[src/rtl/clock_time_counter.sv]
// BCD 24-hour time-of-day counter with 1 Hz prescaler and manual hour/minute set.
module clock_time_counter #(
  parameter int unsigned TICK_DIV = 50000000
) (
  input  logic       i_clk,
  input  logic       i_rst,
  input  logic       i_mode_btn,
  input  logic       i_inc_btn,
  output logic [3:0] o_hr_hi,
  output logic [3:0] o_hr_lo,
  output logic [3:0] o_min_hi,
  output logic [3:0] o_min_lo,
  output logic [3:0] o_sec_hi,
  output logic [3:0] o_sec_lo,
  output logic [1:0] o_mode,
  output logic       o_tick
);

  localparam int unsigned PW = (TICK_DIV > 1) ? $clog2(TICK_DIV) : 1;
  localparam logic [PW-1:0] PMAX = PW'(TICK_DIV - 1);

  typedef enum logic [1:0] {
    RUN     = 2'd0,
    SET_HR  = 2'd1,
    SET_MIN = 2'd2
  } mode_e;

  mode_e         mode_q, mode_d;
  logic [PW-1:0] presc_q, presc_d;
  logic          mode_prev_q, inc_prev_q;
  logic          mode_press, inc_press;
  logic          tick_d;

  logic [3:0] hr_hi_d, hr_lo_d, min_hi_d, min_lo_d, sec_hi_d, sec_lo_d;

  // Incremented digit candidates, each with its natural wrap.
  logic [3:0] sec_hi_inc, sec_lo_inc, min_hi_inc, min_lo_inc, hr_hi_inc, hr_lo_inc;
  logic       sec_wrap, min_wrap;

  // Rising-edge detection on the already-debounced button levels.
  assign mode_press = i_mode_btn & ~mode_prev_q;
  assign inc_press  = i_inc_btn  & ~inc_prev_q;

  // BCD incrementers for seconds (mod 60), minutes (mod 60) and hours (mod 24).
  always_comb begin
    sec_hi_inc = o_sec_hi;
    sec_lo_inc = o_sec_lo + 4'd1;
    sec_wrap   = 1'b0;
    if (o_sec_lo == 4'd9) begin
      sec_lo_inc = 4'd0;
      if (o_sec_hi == 4'd5) begin
        sec_hi_inc = 4'd0;
        sec_wrap   = 1'b1;
      end else begin
        sec_hi_inc = o_sec_hi + 4'd1;
      end
    end

    min_hi_inc = o_min_hi;
    min_lo_inc = o_min_lo + 4'd1;
    min_wrap   = 1'b0;
    if (o_min_lo == 4'd9) begin
      min_lo_inc = 4'd0;
      if (o_min_hi == 4'd5) begin
        min_hi_inc = 4'd0;
        min_wrap   = 1'b1;
      end else begin
        min_hi_inc = o_min_hi + 4'd1;
      end
    end

    hr_hi_inc = o_hr_hi;
    hr_lo_inc = o_hr_lo + 4'd1;
    if (o_hr_hi == 4'd2 && o_hr_lo == 4'd3) begin
      hr_hi_inc = 4'd0;
      hr_lo_inc = 4'd0;
    end else if (o_hr_lo == 4'd9) begin
      hr_hi_inc = o_hr_hi + 4'd1;
      hr_lo_inc = 4'd0;
    end
  end

  // Mode FSM next state, prescaler and digit updates; mode press beats inc press.
  always_comb begin
    mode_d   = mode_q;
    presc_d  = presc_q;
    tick_d   = 1'b0;
    hr_hi_d  = o_hr_hi;
    hr_lo_d  = o_hr_lo;
    min_hi_d = o_min_hi;
    min_lo_d = o_min_lo;
    sec_hi_d = o_sec_hi;
    sec_lo_d = o_sec_lo;

    unique case (mode_q)
      RUN: begin
        if (presc_q == PMAX) begin
          presc_d  = '0;
          tick_d   = 1'b1;
          sec_hi_d = sec_hi_inc;
          sec_lo_d = sec_lo_inc;
          if (sec_wrap) begin
            min_hi_d = min_hi_inc;
            min_lo_d = min_lo_inc;
            if (min_wrap) begin
              hr_hi_d = hr_hi_inc;
              hr_lo_d = hr_lo_inc;
            end
          end
        end else begin
          presc_d = presc_q + PW'(1);
        end
        if (mode_press) begin
          mode_d  = SET_HR;
          presc_d = '0;
        end
      end
      SET_HR: begin
        presc_d = '0;
        if (mode_press) begin
          mode_d = SET_MIN;
        end else if (inc_press) begin
          hr_hi_d = hr_hi_inc;
          hr_lo_d = hr_lo_inc;
        end
      end
      SET_MIN: begin
        presc_d = '0;
        if (mode_press) begin
          mode_d   = RUN;
          sec_hi_d = 4'd0;
          sec_lo_d = 4'd0;
        end else if (inc_press) begin
          min_hi_d = min_hi_inc;
          min_lo_d = min_lo_inc;
        end
      end
      default: begin
        mode_d  = RUN;
        presc_d = '0;
      end
    endcase
  end

  // State, digit and output registers with synchronous reset.
  always_ff @(posedge i_clk) begin
    if (i_rst) begin
      mode_q      <= RUN;
      presc_q     <= '0;
      mode_prev_q <= 1'b1;
      inc_prev_q  <= 1'b1;
      o_tick      <= 1'b0;
      o_hr_hi     <= 4'd0;
      o_hr_lo     <= 4'd0;
      o_min_hi    <= 4'd0;
      o_min_lo    <= 4'd0;
      o_sec_hi    <= 4'd0;
      o_sec_lo    <= 4'd0;
    end else begin
      mode_q      <= mode_d;
      presc_q     <= presc_d;
      mode_prev_q <= i_mode_btn;
      inc_prev_q  <= i_inc_btn;
      o_tick      <= tick_d;
      o_hr_hi     <= hr_hi_d;
      o_hr_lo     <= hr_lo_d;
      o_min_hi    <= min_hi_d;
      o_min_lo    <= min_lo_d;
      o_sec_hi    <= sec_hi_d;
      o_sec_lo    <= sec_lo_d;
    end
  end

  assign o_mode = mode_q;

endmodule

[config.mk]
export PLATFORM = ihp-sg13g2
export DESIGN_NAME = clock_time_counter
export DESIGN_NICKNAME = d
export VERILOG_FILES = /design/src/rtl/clock_time_counter.sv
export SDC_FILE = /design/constraint.sdc
export NUM_CORES = 1
export LEC_CHECK = 0
export ABC_CLOCK_PERIOD_IN_PS = 2900
export BUFFER_PORTS_ARGS = -buffer_cell sg13g2_buf_2
export CAP_MARGIN = 15
export CORE_ASPECT_RATIO = 1.1
export CORE_MARGIN = 24
export CORE_UTILIZATION = 45
export DETAILED_ROUTE_END_ITERATION = 16
export SYNTH_ARGS = -nofsm -noshare
export SYNTH_HDL_FRONTEND = slang
export SYNTH_SLANG_ARGS = --single-unit
[constraint.sdc]
create_clock -name i_clk -period 2.9 [get_ports i_clk]
set_input_delay 0.29 -clock i_clk [delete_from_list [all_inputs] [get_ports i_clk]]
set_output_delay 0.29 -clock i_clk [all_outputs]
set_load 0.1 [all_outputs]
==> summary.txt, run 1 <==
Outcome
  • Result of the run: finished clean

STA
  • Setup repair after global routing missed its margin: false
  • Maximum operating frequency: 0.541 GHz
  • Number of max-slew violations in the final report: 0
  • Time the final worst path needs with I/O delays and setup: 1.85 ns
  • Final setup margin: around 1.1 ns
  • Final setup violation count: 0
  • Max-slew headroom at the worst pin: 77.8%
  • Final sum of negative setup slack: 0 ns
  • Max-fanout violation count: 0
  • Skew final: 0.00403 ns
  • Total count of hold-check failures in the final report: 0
  • Final period util: 63.7%
  • Slew @ Worst Pin: around 0.56 ns

Drt
  • Number of remaining DRC errors: 0
  • Starting DRT DRC Count: 172
  • Antenna Nets Post-Route: 0
  • DR WL/cell: 20.7 um
  • Total wire length after detailed routing: 8680 um
  • Vias: about 2400
  • Routed vias/inst: 5.65
  • Number of detailed-route iterations in the first pass: 4

Cells and area
  • Final Net Count: 425
  • Signed area change from the synthesized netlist to the final layout: 15.0%
  • Filler Cells Inserted: roughly 660
  • Final instance area: 0.00616 mm^2
  • Proportion of layout cells with a drive suffix above 1: between 10% and 20%
  • Antenna diode count: 0
  • End-of-flow core utilization: approximately 54%

Global route
  • Total routing resource utilization after global routing: under 10%
  • First-pass GRT wire length: 14200 um
  • Total congestion overflow: 0
  • Pin count of the biggest net entering global routing: 9
  • Number of global-route vias before repair: between 2000 and 2500
  • Antenna violations before repair: 0

Power and ir drop
  • Leakage power of the design: 0.343 uW
  • Total chip power: 1340 uW
  • Power density cells: 217 mW/mm^2
  • Maximum vdd ir drop: 0.00161 V

Synthesis
  • Number of storage elements in the synthesis netlist: 55
  • Share of synthesized area occupied by flip-flops and latches: 50.3%
  • Cell type with the largest total area after synthesis: sg13g2_dfrbpq_1
  • Library cell with the highest instance count after synthesis: sg13g2_dfrbpq_1
  • Total number of yosys warnings: 1
  • Per-instance average area after synthesis: 16.5 um^2
  • Prevailing post-synth register cell: sg13g2_dfrbpq_1
  • Ranking of synthesized cells by instance count: 55 x sg13g2_dfrbpq_1, 44 x sg13g2_nor2_1, 21 x sg13g2_nand2_1
  • Synthesized instance count: 324
  • Area share of the largest cell type after synthesis: 50.3%
  • Largest cells by area after synthesis: sg13g2_dfrbpq_1 50%, sg13g2_nor2_1 6.0%, sg13g2_xor2_1 4.6%, sg13g2_a21oi_1 3.4%, sg13g2_nand4_1 3.0%
  • Netlist cell types: 32
  • Mapped cell area: 0.00535 mm^2

Placed design
  • Placement Cell Area: 0.00602 mm^2
  • GPL Wtd Cong: 0.495
  • Number of input and output port buffers inserted: 30
  • Setup slack at placement: roughly 1.0 ns
  • Detailed-placement wirelength estimate: 6770 um

Clock tree
  • TritonCTS clock tree: built
  • Buffer type at the clock tree root: sg13g2_buf_4
  • CTS Buf Count: 9
  • Clock slew at the register clock pins of the worst setup and hold paths: approximately 0.050 ns
  • Level count of the clock H-tree: 3
  • # Post-CTS Setup Buffers: 0
  • Number of buffers between clock root and the deepest sink: 2
  • Hold-fix buffer count after cts: 0
  • Sinks on the clock net: 55
  • Clock latency reported for the late side of the worst-skew pair: 0.24 ns
  • Cts repair resizes: 0

Min path
  • Class of the tightest hold or removal check: input pin to flip-flop

Critical path
  • Launching element of the worst setup path: presc_q[0]
  • FF-to-FF setup slack: 1.05 ns
  • Buf+Inv Stages, Crit Path: 0
  • Max stage delay on crit path: 0.39 ns
  • Destination of the critical timing path: o_min_hi[0]
  • Critical Path Source Type: flip-flop
  • Top cell family by delay on the critical path: simple AND/OR/NAND/NOR gates
  • Logic depth of the worst setup path including buffers: 6
  • Maximum net fanout on the critical path: 8
  • Slowest cell on crit path: sg13g2_nor4_2
  • Data arrival, critical path: 1.96 ns
  • Launch instance of the worst register-to-register path: presc_q[0]
  • Required time reported for the critical path endpoint: 3.01 ns
  • Capture instance of the worst register-to-register path: o_min_hi[0]
  • Series of cell instances along the critical path: nand4_1 -> or2_2 -> nor4_2 -> a22oi_1 -> or3_1 -> a21oi_1
  • Category of the worst setup path capture point: flip-flop
  • Type of the worst setup path: flip-flop to flip-flop
  • Register-to-Register Path Depth: 6

Die
  • Number of standard-cell rows in the floorplan: 29
  • Overall die width: 152 um
  • Well tap count: 0
  • Core region area: approximately 0.011 mm^2
  • I/O pin count: 31
  • Die outline area: 0.0247 mm^2
  • Initial Util: 47.1%
  • Die H: ~160 um

Run
  • Max cap viols: 0
worst min-delay path by stage:
stage	cells after the start	to	from	slack [ns]
3_5_place_dp	1	presc_q[0]	presc_q[0]	0.31
4_1_cts	2	mode_prev_q	i_mode_btn	0.22
2_1_floorplan	1	presc_q[0]	presc_q[0]	0.28
3_3_place_gp	1	presc_q[0]	presc_q[0]	0.30
5_1_grt	2	mode_prev_q	i_mode_btn	0.22
6_report	2	mode_prev_q	i_mode_btn	0.24
metal layers:
layer	routed length [um]	track usage (%)	vias up
Metal1	-	-	1309
Metal2	4870	13.5	1032
Metal3	3710	7.32	34
Metal4	99	0	0
Metal5	0	0	-
report_power, final:
group | total, uW | internal (uW) | switching, uW
sequential | 1030 | 1030 | 3.80
clock | 271 | 115 | 155
combinational | 38.1 | 9.26 | 28.8
kinds of logic (layout without fill, tap and decap cells):
group           count (synthesis)  in the layout  synth area share, %
simple gates                  169            169                 29.5
flops                          55             55                 50.3
compound gates                 44             44                 8.06
xor+xnor                       28             28                 7.59
buf+inv                        22             64                 2.71
mux                             5              5                 1.69
other cells                     1             55                0.136
cells in the final DEF (no fill, tap or decap):
| cell | Yosys | layout |
|---|---|---|
| sg13g2_buf_1 | 7 | 11 |
| sg13g2_buf_4 | 1 | 9 |
| sg13g2_nor2_2 | 1 | 1 |
| sg13g2_nor3_1 | 10 | 10 |
| sg13g2_nand2b_1 | 5 | 5 |
| sg13g2_or4_1 | 4 | 4 |
| sg13g2_a21oi_1 | 20 | 20 |
| sg13g2_o21ai_1 | 15 | 15 |
| sg13g2_nand3_1 | 17 | 17 |
| sg13g2_or2_2 | 1 | 1 |
| sg13g2_and4_1 | 8 | 8 |
| sg13g2_or2_1 | 7 | 7 |
| sg13g2_nor4_1 | 3 | 3 |
| sg13g2_buf_2 | 1 | 30 |
| sg13g2_nand2_1 | 21 | 21 |
| sg13g2_dfrbpq_1 | 55 | 55 |
| sg13g2_a221oi_1 | 2 | 2 |
| sg13g2_nor2b_1 | 17 | 17 |
| sg13g2_nor4_2 | 2 | 2 |
| sg13g2_or3_1 | 5 | 5 |
| sg13g2_tiehi | 1 | 55 |
| sg13g2_nand3b_1 | 1 | 1 |
| sg13g2_a22oi_1 | 2 | 2 |
| sg13g2_xnor2_1 | 11 | 11 |
| sg13g2_and3_1 | 4 | 4 |
| sg13g2_nand4_1 | 15 | 15 |
| sg13g2_a21o_1 | 5 | 5 |
| sg13g2_inv_1 | 13 | 14 |
| sg13g2_xor2_1 | 17 | 17 |
| sg13g2_and2_1 | 4 | 4 |
| sg13g2_mux2_1 | 5 | 5 |
| sg13g2_nor2_1 | 44 | 44 |
sequential cells by signal (all words and copies together), names as in the netlist, 2 cells and up:
| signal | flops |
|---|---|
| o_mode | 2 |
| o_min_lo | 4 |
| o_hr_hi | 4 |
| o_sec_lo | 4 |
| o_hr_lo | 4 |
| o_sec_hi | 4 |
| presc_q | 26 |
| o_min_hi | 4 |
area by class of cell:
cell class,count,area (um^2),area share [%]
Timing Repair Buffer,41,352,5.71
Tie cell,55,399,6.48
Inverter,13,70.8,1.15
Clock buffer,9,131,2.12
Multi-Input combinational cell,246,2510,40.7
Sequential cell,55,2690,43.7
Clock inverter,1,5.44,0.0884
through the flow:
| stage | hold WS, ns | instances |
|---|---|---|
| floorplan | 0.283 | 378 |
| global placement | 0.298 | 410 |
| detailed placement | 0.312 | 410 |
| CTS | 0.222 | 420 |
| global route | 0.216 | 420 |
| finish | 0.235 | 420 |
Power figures use the tool's default switching activity.
==> run 2: changes to the inputs <==
--- a/config.mk
+++ b/config.mk
@@ -5,13 +5,14 @@
 export SDC_FILE = /design/constraint.sdc
 export NUM_CORES = 1
 export LEC_CHECK = 0
-export ABC_CLOCK_PERIOD_IN_PS = 2900
+export ABC_CLOCK_PERIOD_IN_PS = 1530
 export BUFFER_PORTS_ARGS = -buffer_cell sg13g2_buf_2
 export CAP_MARGIN = 15
 export CORE_ASPECT_RATIO = 1.1
 export CORE_MARGIN = 24
 export CORE_UTILIZATION = 45
 export DETAILED_ROUTE_END_ITERATION = 16
+export PLACE_DENSITY = 0.67
 export SYNTH_ARGS = -nofsm -noshare
 export SYNTH_HDL_FRONTEND = slang
 export SYNTH_SLANG_ARGS = --single-unit
==> constraint.sdc (replaced) <==
create_clock -name i_clk -period 1.53 [get_ports i_clk]
set_input_delay 0.153 -clock i_clk [delete_from_list [all_inputs] [get_ports i_clk]]
set_output_delay 0.153 -clock i_clk [all_outputs]
set_load 0.1 [all_outputs]
==> summary.txt, run 2 (same netlist as run 1, synthesis figures left out) <==
Clock tree
  • Hold-fix buffer count after cts: 0
  • Buffer type at the clock tree root: sg13g2_buf_4
  • Level count of the clock H-tree: 3
  • Number of buffers between clock root and the deepest sink: 2
  • Sinks on the clock net: 55
  • TritonCTS clock tree: built
  • Clock slew at the register clock pins of the worst setup and hold paths: 0.05 ns
  • Clock latency reported for the late side of the worst-skew pair: ~0.24 ns
  • CTS Buf Count: 9

Cells and area
  • Commonest cells after routing, fill and taps aside: 55 x sg13g2_tiehi, 44 x sg13g2_nor2_1, 37 x sg13g2_buf_2
  • Signed area change from the synthesized netlist to the final layout: 21.8%
  • Filler Cells Inserted: roughly 660
  • Number of flip-flops under the largest register name: 26
  • Largest Register: presc_q
  • Commonest non-fill, non-tap cell in the layout: sg13g2_tiehi
  • Antenna diode count: 0
  • Sequential cell area: 0.00273 mm^2
  • Combined area of the multi-input logic cells: 0.00255 mm^2
  • Final Net Count: 454
  • Proportion of layout cells with a drive suffix above 1: a little under a fifth

Die
  • Well tap count: 0
  • Core region area: about 0.011 mm^2
  • Number of standard-cell rows in the floorplan: 29
  • I/O pin count: 31
  • Overall die width: approximately 150 um
  • Die outline area: 0.0247 mm^2
  • Die H: 162 um
  • Initial Util: 47.1%

Outcome
  • Result of the run: finished clean

Drt
  • Routed vias/inst: 5.63
  • Number of detailed-route iterations in the first pass: 4
  • Antenna Nets Post-Route: 0
  • DR WL/cell: 20.0 um
  • Vias: 2551
  • Starting DRT DRC Count: 141
  • Total wire length after detailed routing: 9070 um
  • Number of remaining DRC errors: 0

Run
  • Max cap viols: 0

Power and ir drop
  • Power density cells: 396 mW/mm^2
  • Maximum vdd ir drop: slightly above 0.005 V
  • Leakage power of the design: 0.322 uW

STA
  • Max-fanout violation count: 0
  • Time the final worst path needs with I/O delays and setup: 1.49 ns
  • Skew final: roughly 0.0072 ns
  • Total count of hold-check failures in the final report: 0
  • Number of max-slew violations in the final report: 0
  • Final setup margin: 0.0363 ns
  • Setup repair after global routing missed its margin: true
  • Maximum operating frequency: 0.669 GHz
  • Final period util: 97.6%
  • Final setup violation count: 0
  • Max-slew headroom at the worst pin: between 80% and 90%
  • Slew @ Worst Pin: 0.253 ns
  • Final sum of negative setup slack: 0 ns

Min path
  • Instance count along the most critical hold path: 2
  • Min-delay src: i_mode_btn
  • WHS Endpoint: mode_prev_q
  • Class of the tightest hold or removal check: input pin to flip-flop

Critical path
  • FF-to-FF setup slack: around 0.036 ns
  • Critical Path Source Type: flip-flop
  • Category of the worst setup path capture point: flip-flop
  • Launch instance of the worst register-to-register path: presc_q[13]
  • Type of the worst setup path: flip-flop to flip-flop
  • Required time reported for the critical path endpoint: 1.64 ns
  • Capture instance of the worst register-to-register path: o_hr_hi[1]
  • Maximum net fanout on the critical path: 6
  • Data arrival, critical path: around 1.6 ns
  • Register-to-Register Path Depth: 8

Global route
  • First-pass GRT wire length: between 10000 and 15000 um
  • Number of global-route vias before repair: 2394
  • Metal2 Resource Use GR: 14.1%
  • Antenna violations before repair: 0
  • Total routing resource utilization after global routing: 5.12%
  • Pin count of the biggest net entering global routing: 9
  • Global Route Metal3 Usage: 7.21%
  • Global Route Metal4 Usage: 0.0186%
  • Total congestion overflow: 0
  • Grt peak-use layer: Metal2

Placed design
  • Detailed-placement wirelength estimate: 6890 um
  • GPL Wtd Cong: 0.508
  • Number of input and output port buffers inserted: 30
  • Setup slack at placement: 0.0204 ns
==> run 2: cell count changes in the layout (fill, tap and decap cells not counted), moves of 7 or more <==
cell / change
sg13g2_dfrbpq_1: -20
sg13g2_buf_2: +7
sg13g2_buf_1: +23
sg13g2_dfrbpq_2: +20
==> run 2: worst max path at each step <==
stage,start,cells past startpoint,end
3_5_place_dp,presc_q[14],8,o_hr_lo[1]
3_3_place_gp,o_sec_hi[0],7,o_hr_hi[3]
6_report,presc_q[13],8,o_hr_hi[1]
2_1_floorplan,o_sec_lo[0],7,o_hr_hi[3]
5_1_grt,presc_q[13],8,o_hr_hi[1]
4_1_cts,presc_q[3],9,o_hr_lo[1]
==> run 2: critical path: stages (launching register included) <==
cell and delay (ns):
sg13g2_dfrbpq_2 0.20, sg13g2_nand4_1 0.19, sg13g2_nor4_2 0.21, sg13g2_nand4_1 0.15
sg13g2_a221oi_1 0.19, sg13g2_buf_2 0.16, sg13g2_buf_1 0.11, sg13g2_a21oi_1 0.08
sg13g2_nor3_2 0.08
==> run 2: power breakdown <==
| group | internal [uW] | switching [uW] |
|---|---|---|
| Clock | 248 | 304 |
| Combinational | 20.1 | 58.1 |
| Sequential | 1950 | 5.03 |
| Total | 2220 | 367 |
==> run 2: per-layer routing <==
metal   wire (um)  up-vias
Metal2       5090     1113
Metal4        257        0
Metal5          0        -
Metal3       3720       66
Metal1          -     1372
==> run 2: cell type report <==
type | count | share of cell area, %
Clock inverter | 1 | 0.0835
Sequential cell | 55 | 41.9
Multi-Input combinational cell | 246 | 39.1
Clock buffer | 13 | 2.45
Timing Repair Buffer | 70 | 9.29
Inverter | 13 | 1.09
Tie cell | 55 | 6.12
==> run 2: per-stage QoR <==
stage,total power [uW],hold slack [ns],utilization (%),instances,area (um^2)
2_1_floorplan,2030,0.258,-,378,5790
3_3_place_gp,2060,0.294,55.0,433,6250
3_5_place_dp,2060,0.295,55.0,433,6250
4_1_cts,2600,0.0839,56.4,447,6410
5_1_grt,2670,0.0749,57.4,453,6520
6_report,2580,0.0978,57.4,453,6520
==> run 2: what timing repair did <==
item / in CTS / in global routing
endpoints found under the setup margin: 2 / 17
setup buffers: 0 / 6
pin swaps: 1 / 11
resized for setup: 0 / 15
==> run 3: changes to the inputs <==
--- a/config.mk
+++ b/config.mk
@@ -5,14 +5,13 @@
 export SDC_FILE = /design/constraint.sdc
 export NUM_CORES = 1
 export LEC_CHECK = 0
-export ABC_CLOCK_PERIOD_IN_PS = 1530
+export ABC_CLOCK_PERIOD_IN_PS = 1700
 export BUFFER_PORTS_ARGS = -buffer_cell sg13g2_buf_2
 export CAP_MARGIN = 15
 export CORE_ASPECT_RATIO = 1.1
 export CORE_MARGIN = 24
 export CORE_UTILIZATION = 45
 export DETAILED_ROUTE_END_ITERATION = 16
-export PLACE_DENSITY = 0.67
 export SYNTH_ARGS = -nofsm -noshare
 export SYNTH_HDL_FRONTEND = slang
 export SYNTH_SLANG_ARGS = --single-unit
==> constraint.sdc (replaced) <==
create_clock -name i_clk -period 1.7 [get_ports i_clk]
set_input_delay 0.17 -clock i_clk [delete_from_list [all_inputs] [get_ports i_clk]]
set_output_delay 0.17 -clock i_clk [all_outputs]
set_load 0.1 [all_outputs]
==> summary.txt, run 3 (same netlist as run 1, synthesis figures left out) <==
Die
  • Initial Util: 47.1%
  • Well tap count: 0
  • Die H: 162 um
  • Die outline area: 0.0247 mm^2
  • Core region area: 0.0114 mm^2
  • Number of standard-cell rows in the floorplan: 29
  • I/O pin count: 31
  • Overall die width: 152 um

Critical path
  • Launch instance of the worst register-to-register path: presc_q[14]
  • Register-to-Register Path Depth: 8
  • Category of the worst setup path capture point: flip-flop
  • Launching element of the worst setup path: presc_q[14]
  • Maximum net fanout on the critical path: 4
  • Type of the worst setup path: flip-flop to flip-flop
  • Data arrival, critical path: approximately 1.7 ns
  • FF-to-FF setup slack: 0.11 ns
  • Required time reported for the critical path endpoint: approximately 1.8 ns
  • Critical Path Source Type: flip-flop
  • Capture instance of the worst register-to-register path: o_hr_hi[3]

STA
  • Final setup violation count: 0
  • Max-fanout violation count: 0
  • Maximum operating frequency: 0.630 GHz
  • Time the final worst path needs with I/O delays and setup: ~1.6 ns
  • Max-slew headroom at the worst pin: just under 90%
  • Hold Slack: 0.0934 ns
  • Number of max-slew violations in the final report: 0
  • Total count of hold-check failures in the final report: 0
  • Setup repair after global routing missed its margin: false
  • Final period util: 93.4%
  • Slew @ Worst Pin: about 0.34 ns
  • Final sum of negative setup slack: 0 ns
  • Skew final: a little over 0.007 ns

Clock tree
  • Sinks on the clock net: 55
  • Buffer type at the clock tree root: sg13g2_buf_4
  • CTS Buf Count: 9
  • Number of buffers between clock root and the deepest sink: 2
  • Clock latency reported for the late side of the worst-skew pair: ~0.24 ns
  • TritonCTS clock tree: built
  • Level count of the clock H-tree: 3
  • Clock slew at the register clock pins of the worst setup and hold paths: 0.05 ns

Min path
  • Class of the tightest hold or removal check: input pin to flip-flop
  • Instance count along the most critical hold path: 2
  • WHS Endpoint: o_hr_hi[1]
  • Min-delay src: i_rst

Cells and area
  • Filler Cells Inserted: 644
  • Number of flip-flops under the largest register name: 26
  • Antenna diode count: 0
  • Signed area change from the synthesized netlist to the final layout: 18.4%
  • Proportion of layout cells with a drive suffix above 1: 12.0%
  • Commonest non-fill, non-tap cell in the layout: sg13g2_tiehi
  • Commonest cells after routing, fill and taps aside: 55 x sg13g2_tiehi, 48 x sg13g2_dfrbpq_1, 44 x sg13g2_nor2_1
  • Largest Register: presc_q
  • Final Net Count: 441
  • Sequential cell area: 0.00271 mm^2
  • Combined area of the multi-input logic cells: 0.00251 mm^2

Power and ir drop
  • Switching Share: 14.5%
  • Sequential power share: 75.0%
  • Leakage power of the design: ~0.33 uW
  • Net switching power: about 340 uW
  • Part of the total power dissipated in combinational logic: 2.8%
  • Maximum vdd ir drop: 0.00344 V
  • Power density cells: 370 mW/mm^2
  • Clock network power share: 22.2%
  • Cell internal pwr: 2000 uW

Drt
  • Antenna Nets Post-Route: 0
  • DR WL/cell: between 15 and 20 um
  • Total wire length after detailed routing: 8750 um
  • Routed vias/inst: between 5 and 6
  • Number of detailed-route iterations in the first pass: 4
  • Starting DRT DRC Count: 106
  • Number of remaining DRC errors: 0
  • Vias: 2442

Global route
  • Total congestion overflow: 0
  • Total routing resource utilization after global routing: 5.01%
  • Antenna violations before repair: 0
  • First-pass GRT wire length: 14600 um
  • Number of global-route vias before repair: about 2500
  • Pin count of the biggest net entering global routing: 9

Run
  • Max cap viols: 0

Placed design
  • GPL Wtd Cong: between 0.5 and 0.6
  • Number of input and output port buffers inserted: 30
  • Detailed-placement wirelength estimate: ~6700 um

Outcome
  • Result of the run: finished clean
[run 3: cell type report]
class	instances	area share (%)
Tie cell	55	6.30
Sequential cell	55	42.7
Clock buffer	15	2.75
Inverter	13	1.12
Multi-Input combinational cell	246	39.6
Timing Repair Buffer	57	7.44
Clock inverter	1	0.0859
[run 3: how the worst max path moves through the flow]
stage | end | slack [ns] | cells past startpoint
after floorplan | o_hr_hi[3] | 0.0003 | 7
after global placement | o_hr_lo[2] | 0.13 | 9
after detailed placement | o_hr_lo[2] | 0.09 | 9
after CTS | o_hr_lo[2] | 0.06 | 9
after global routing | o_hr_lo[2] | 0.0008 | 8
final | o_hr_hi[3] | 0.11 | 8
[run 3: power by group through the flow]
stage          Combinational [uW]  Sequential, uW  Clock [uW]
2_1_floorplan                41.0            1790           0
3_3_place_gp                 62.8            1780           0
3_5_place_dp                 64.1            1780           0
4_1_cts                      64.4            1750         545
5_1_grt                      75.0            1750         589
6_report                     65.4            1760         520
[run 3: worst max-delay path, cell delays in order, from the launching register on]
cell	delay [ns]
sg13g2_dfrbpq_1	0.22
sg13g2_nand4_1	0.18
sg13g2_nor4_2	0.23
sg13g2_nand4_1	0.16
sg13g2_a221oi_1	0.19
sg13g2_buf_2	0.13
sg13g2_buf_1	0.08
sg13g2_nand4_1	0.12
sg13g2_mux2_1	0.16
[run 3: metrics by stage]
stage / area [um^2] / setup WS, ns / total power (uW) / instances / util [%]
6_report: 6340 / 0.112 / 2340 / 442 / 55.8
5_1_grt: 6340 / 0.000787 / 2420 / 442 / 55.8
4_1_cts: 6310 / 0.0570 / 2360 / 439 / 55.5
3_5_place_dp: 6130 / 0.0856 / 1850 / 423 / 53.9
3_3_place_gp: 6130 / 0.126 / 1850 / 423 / 53.9
2_1_floorplan: 5750 / 0.000318 / 1830 / 378 / -
[run 3: metal layers]
layer   routed length, um  vias to the layer above  part of all wire, %  track usage [%]
Metal1                  -                     1346                    -                -
Metal2               5030                     1066                   57             13.6
Metal3               3600                       30                   41             7.27
Metal4                126                        0                  1.4                0
Metal5                  0                        -                    0                0
[run 3: timing repair]
action	CTS	global route
endpoints found under the setup margin	0	11
resized for setup	0	5
hold buffers	0	0
setup buffers	0	3
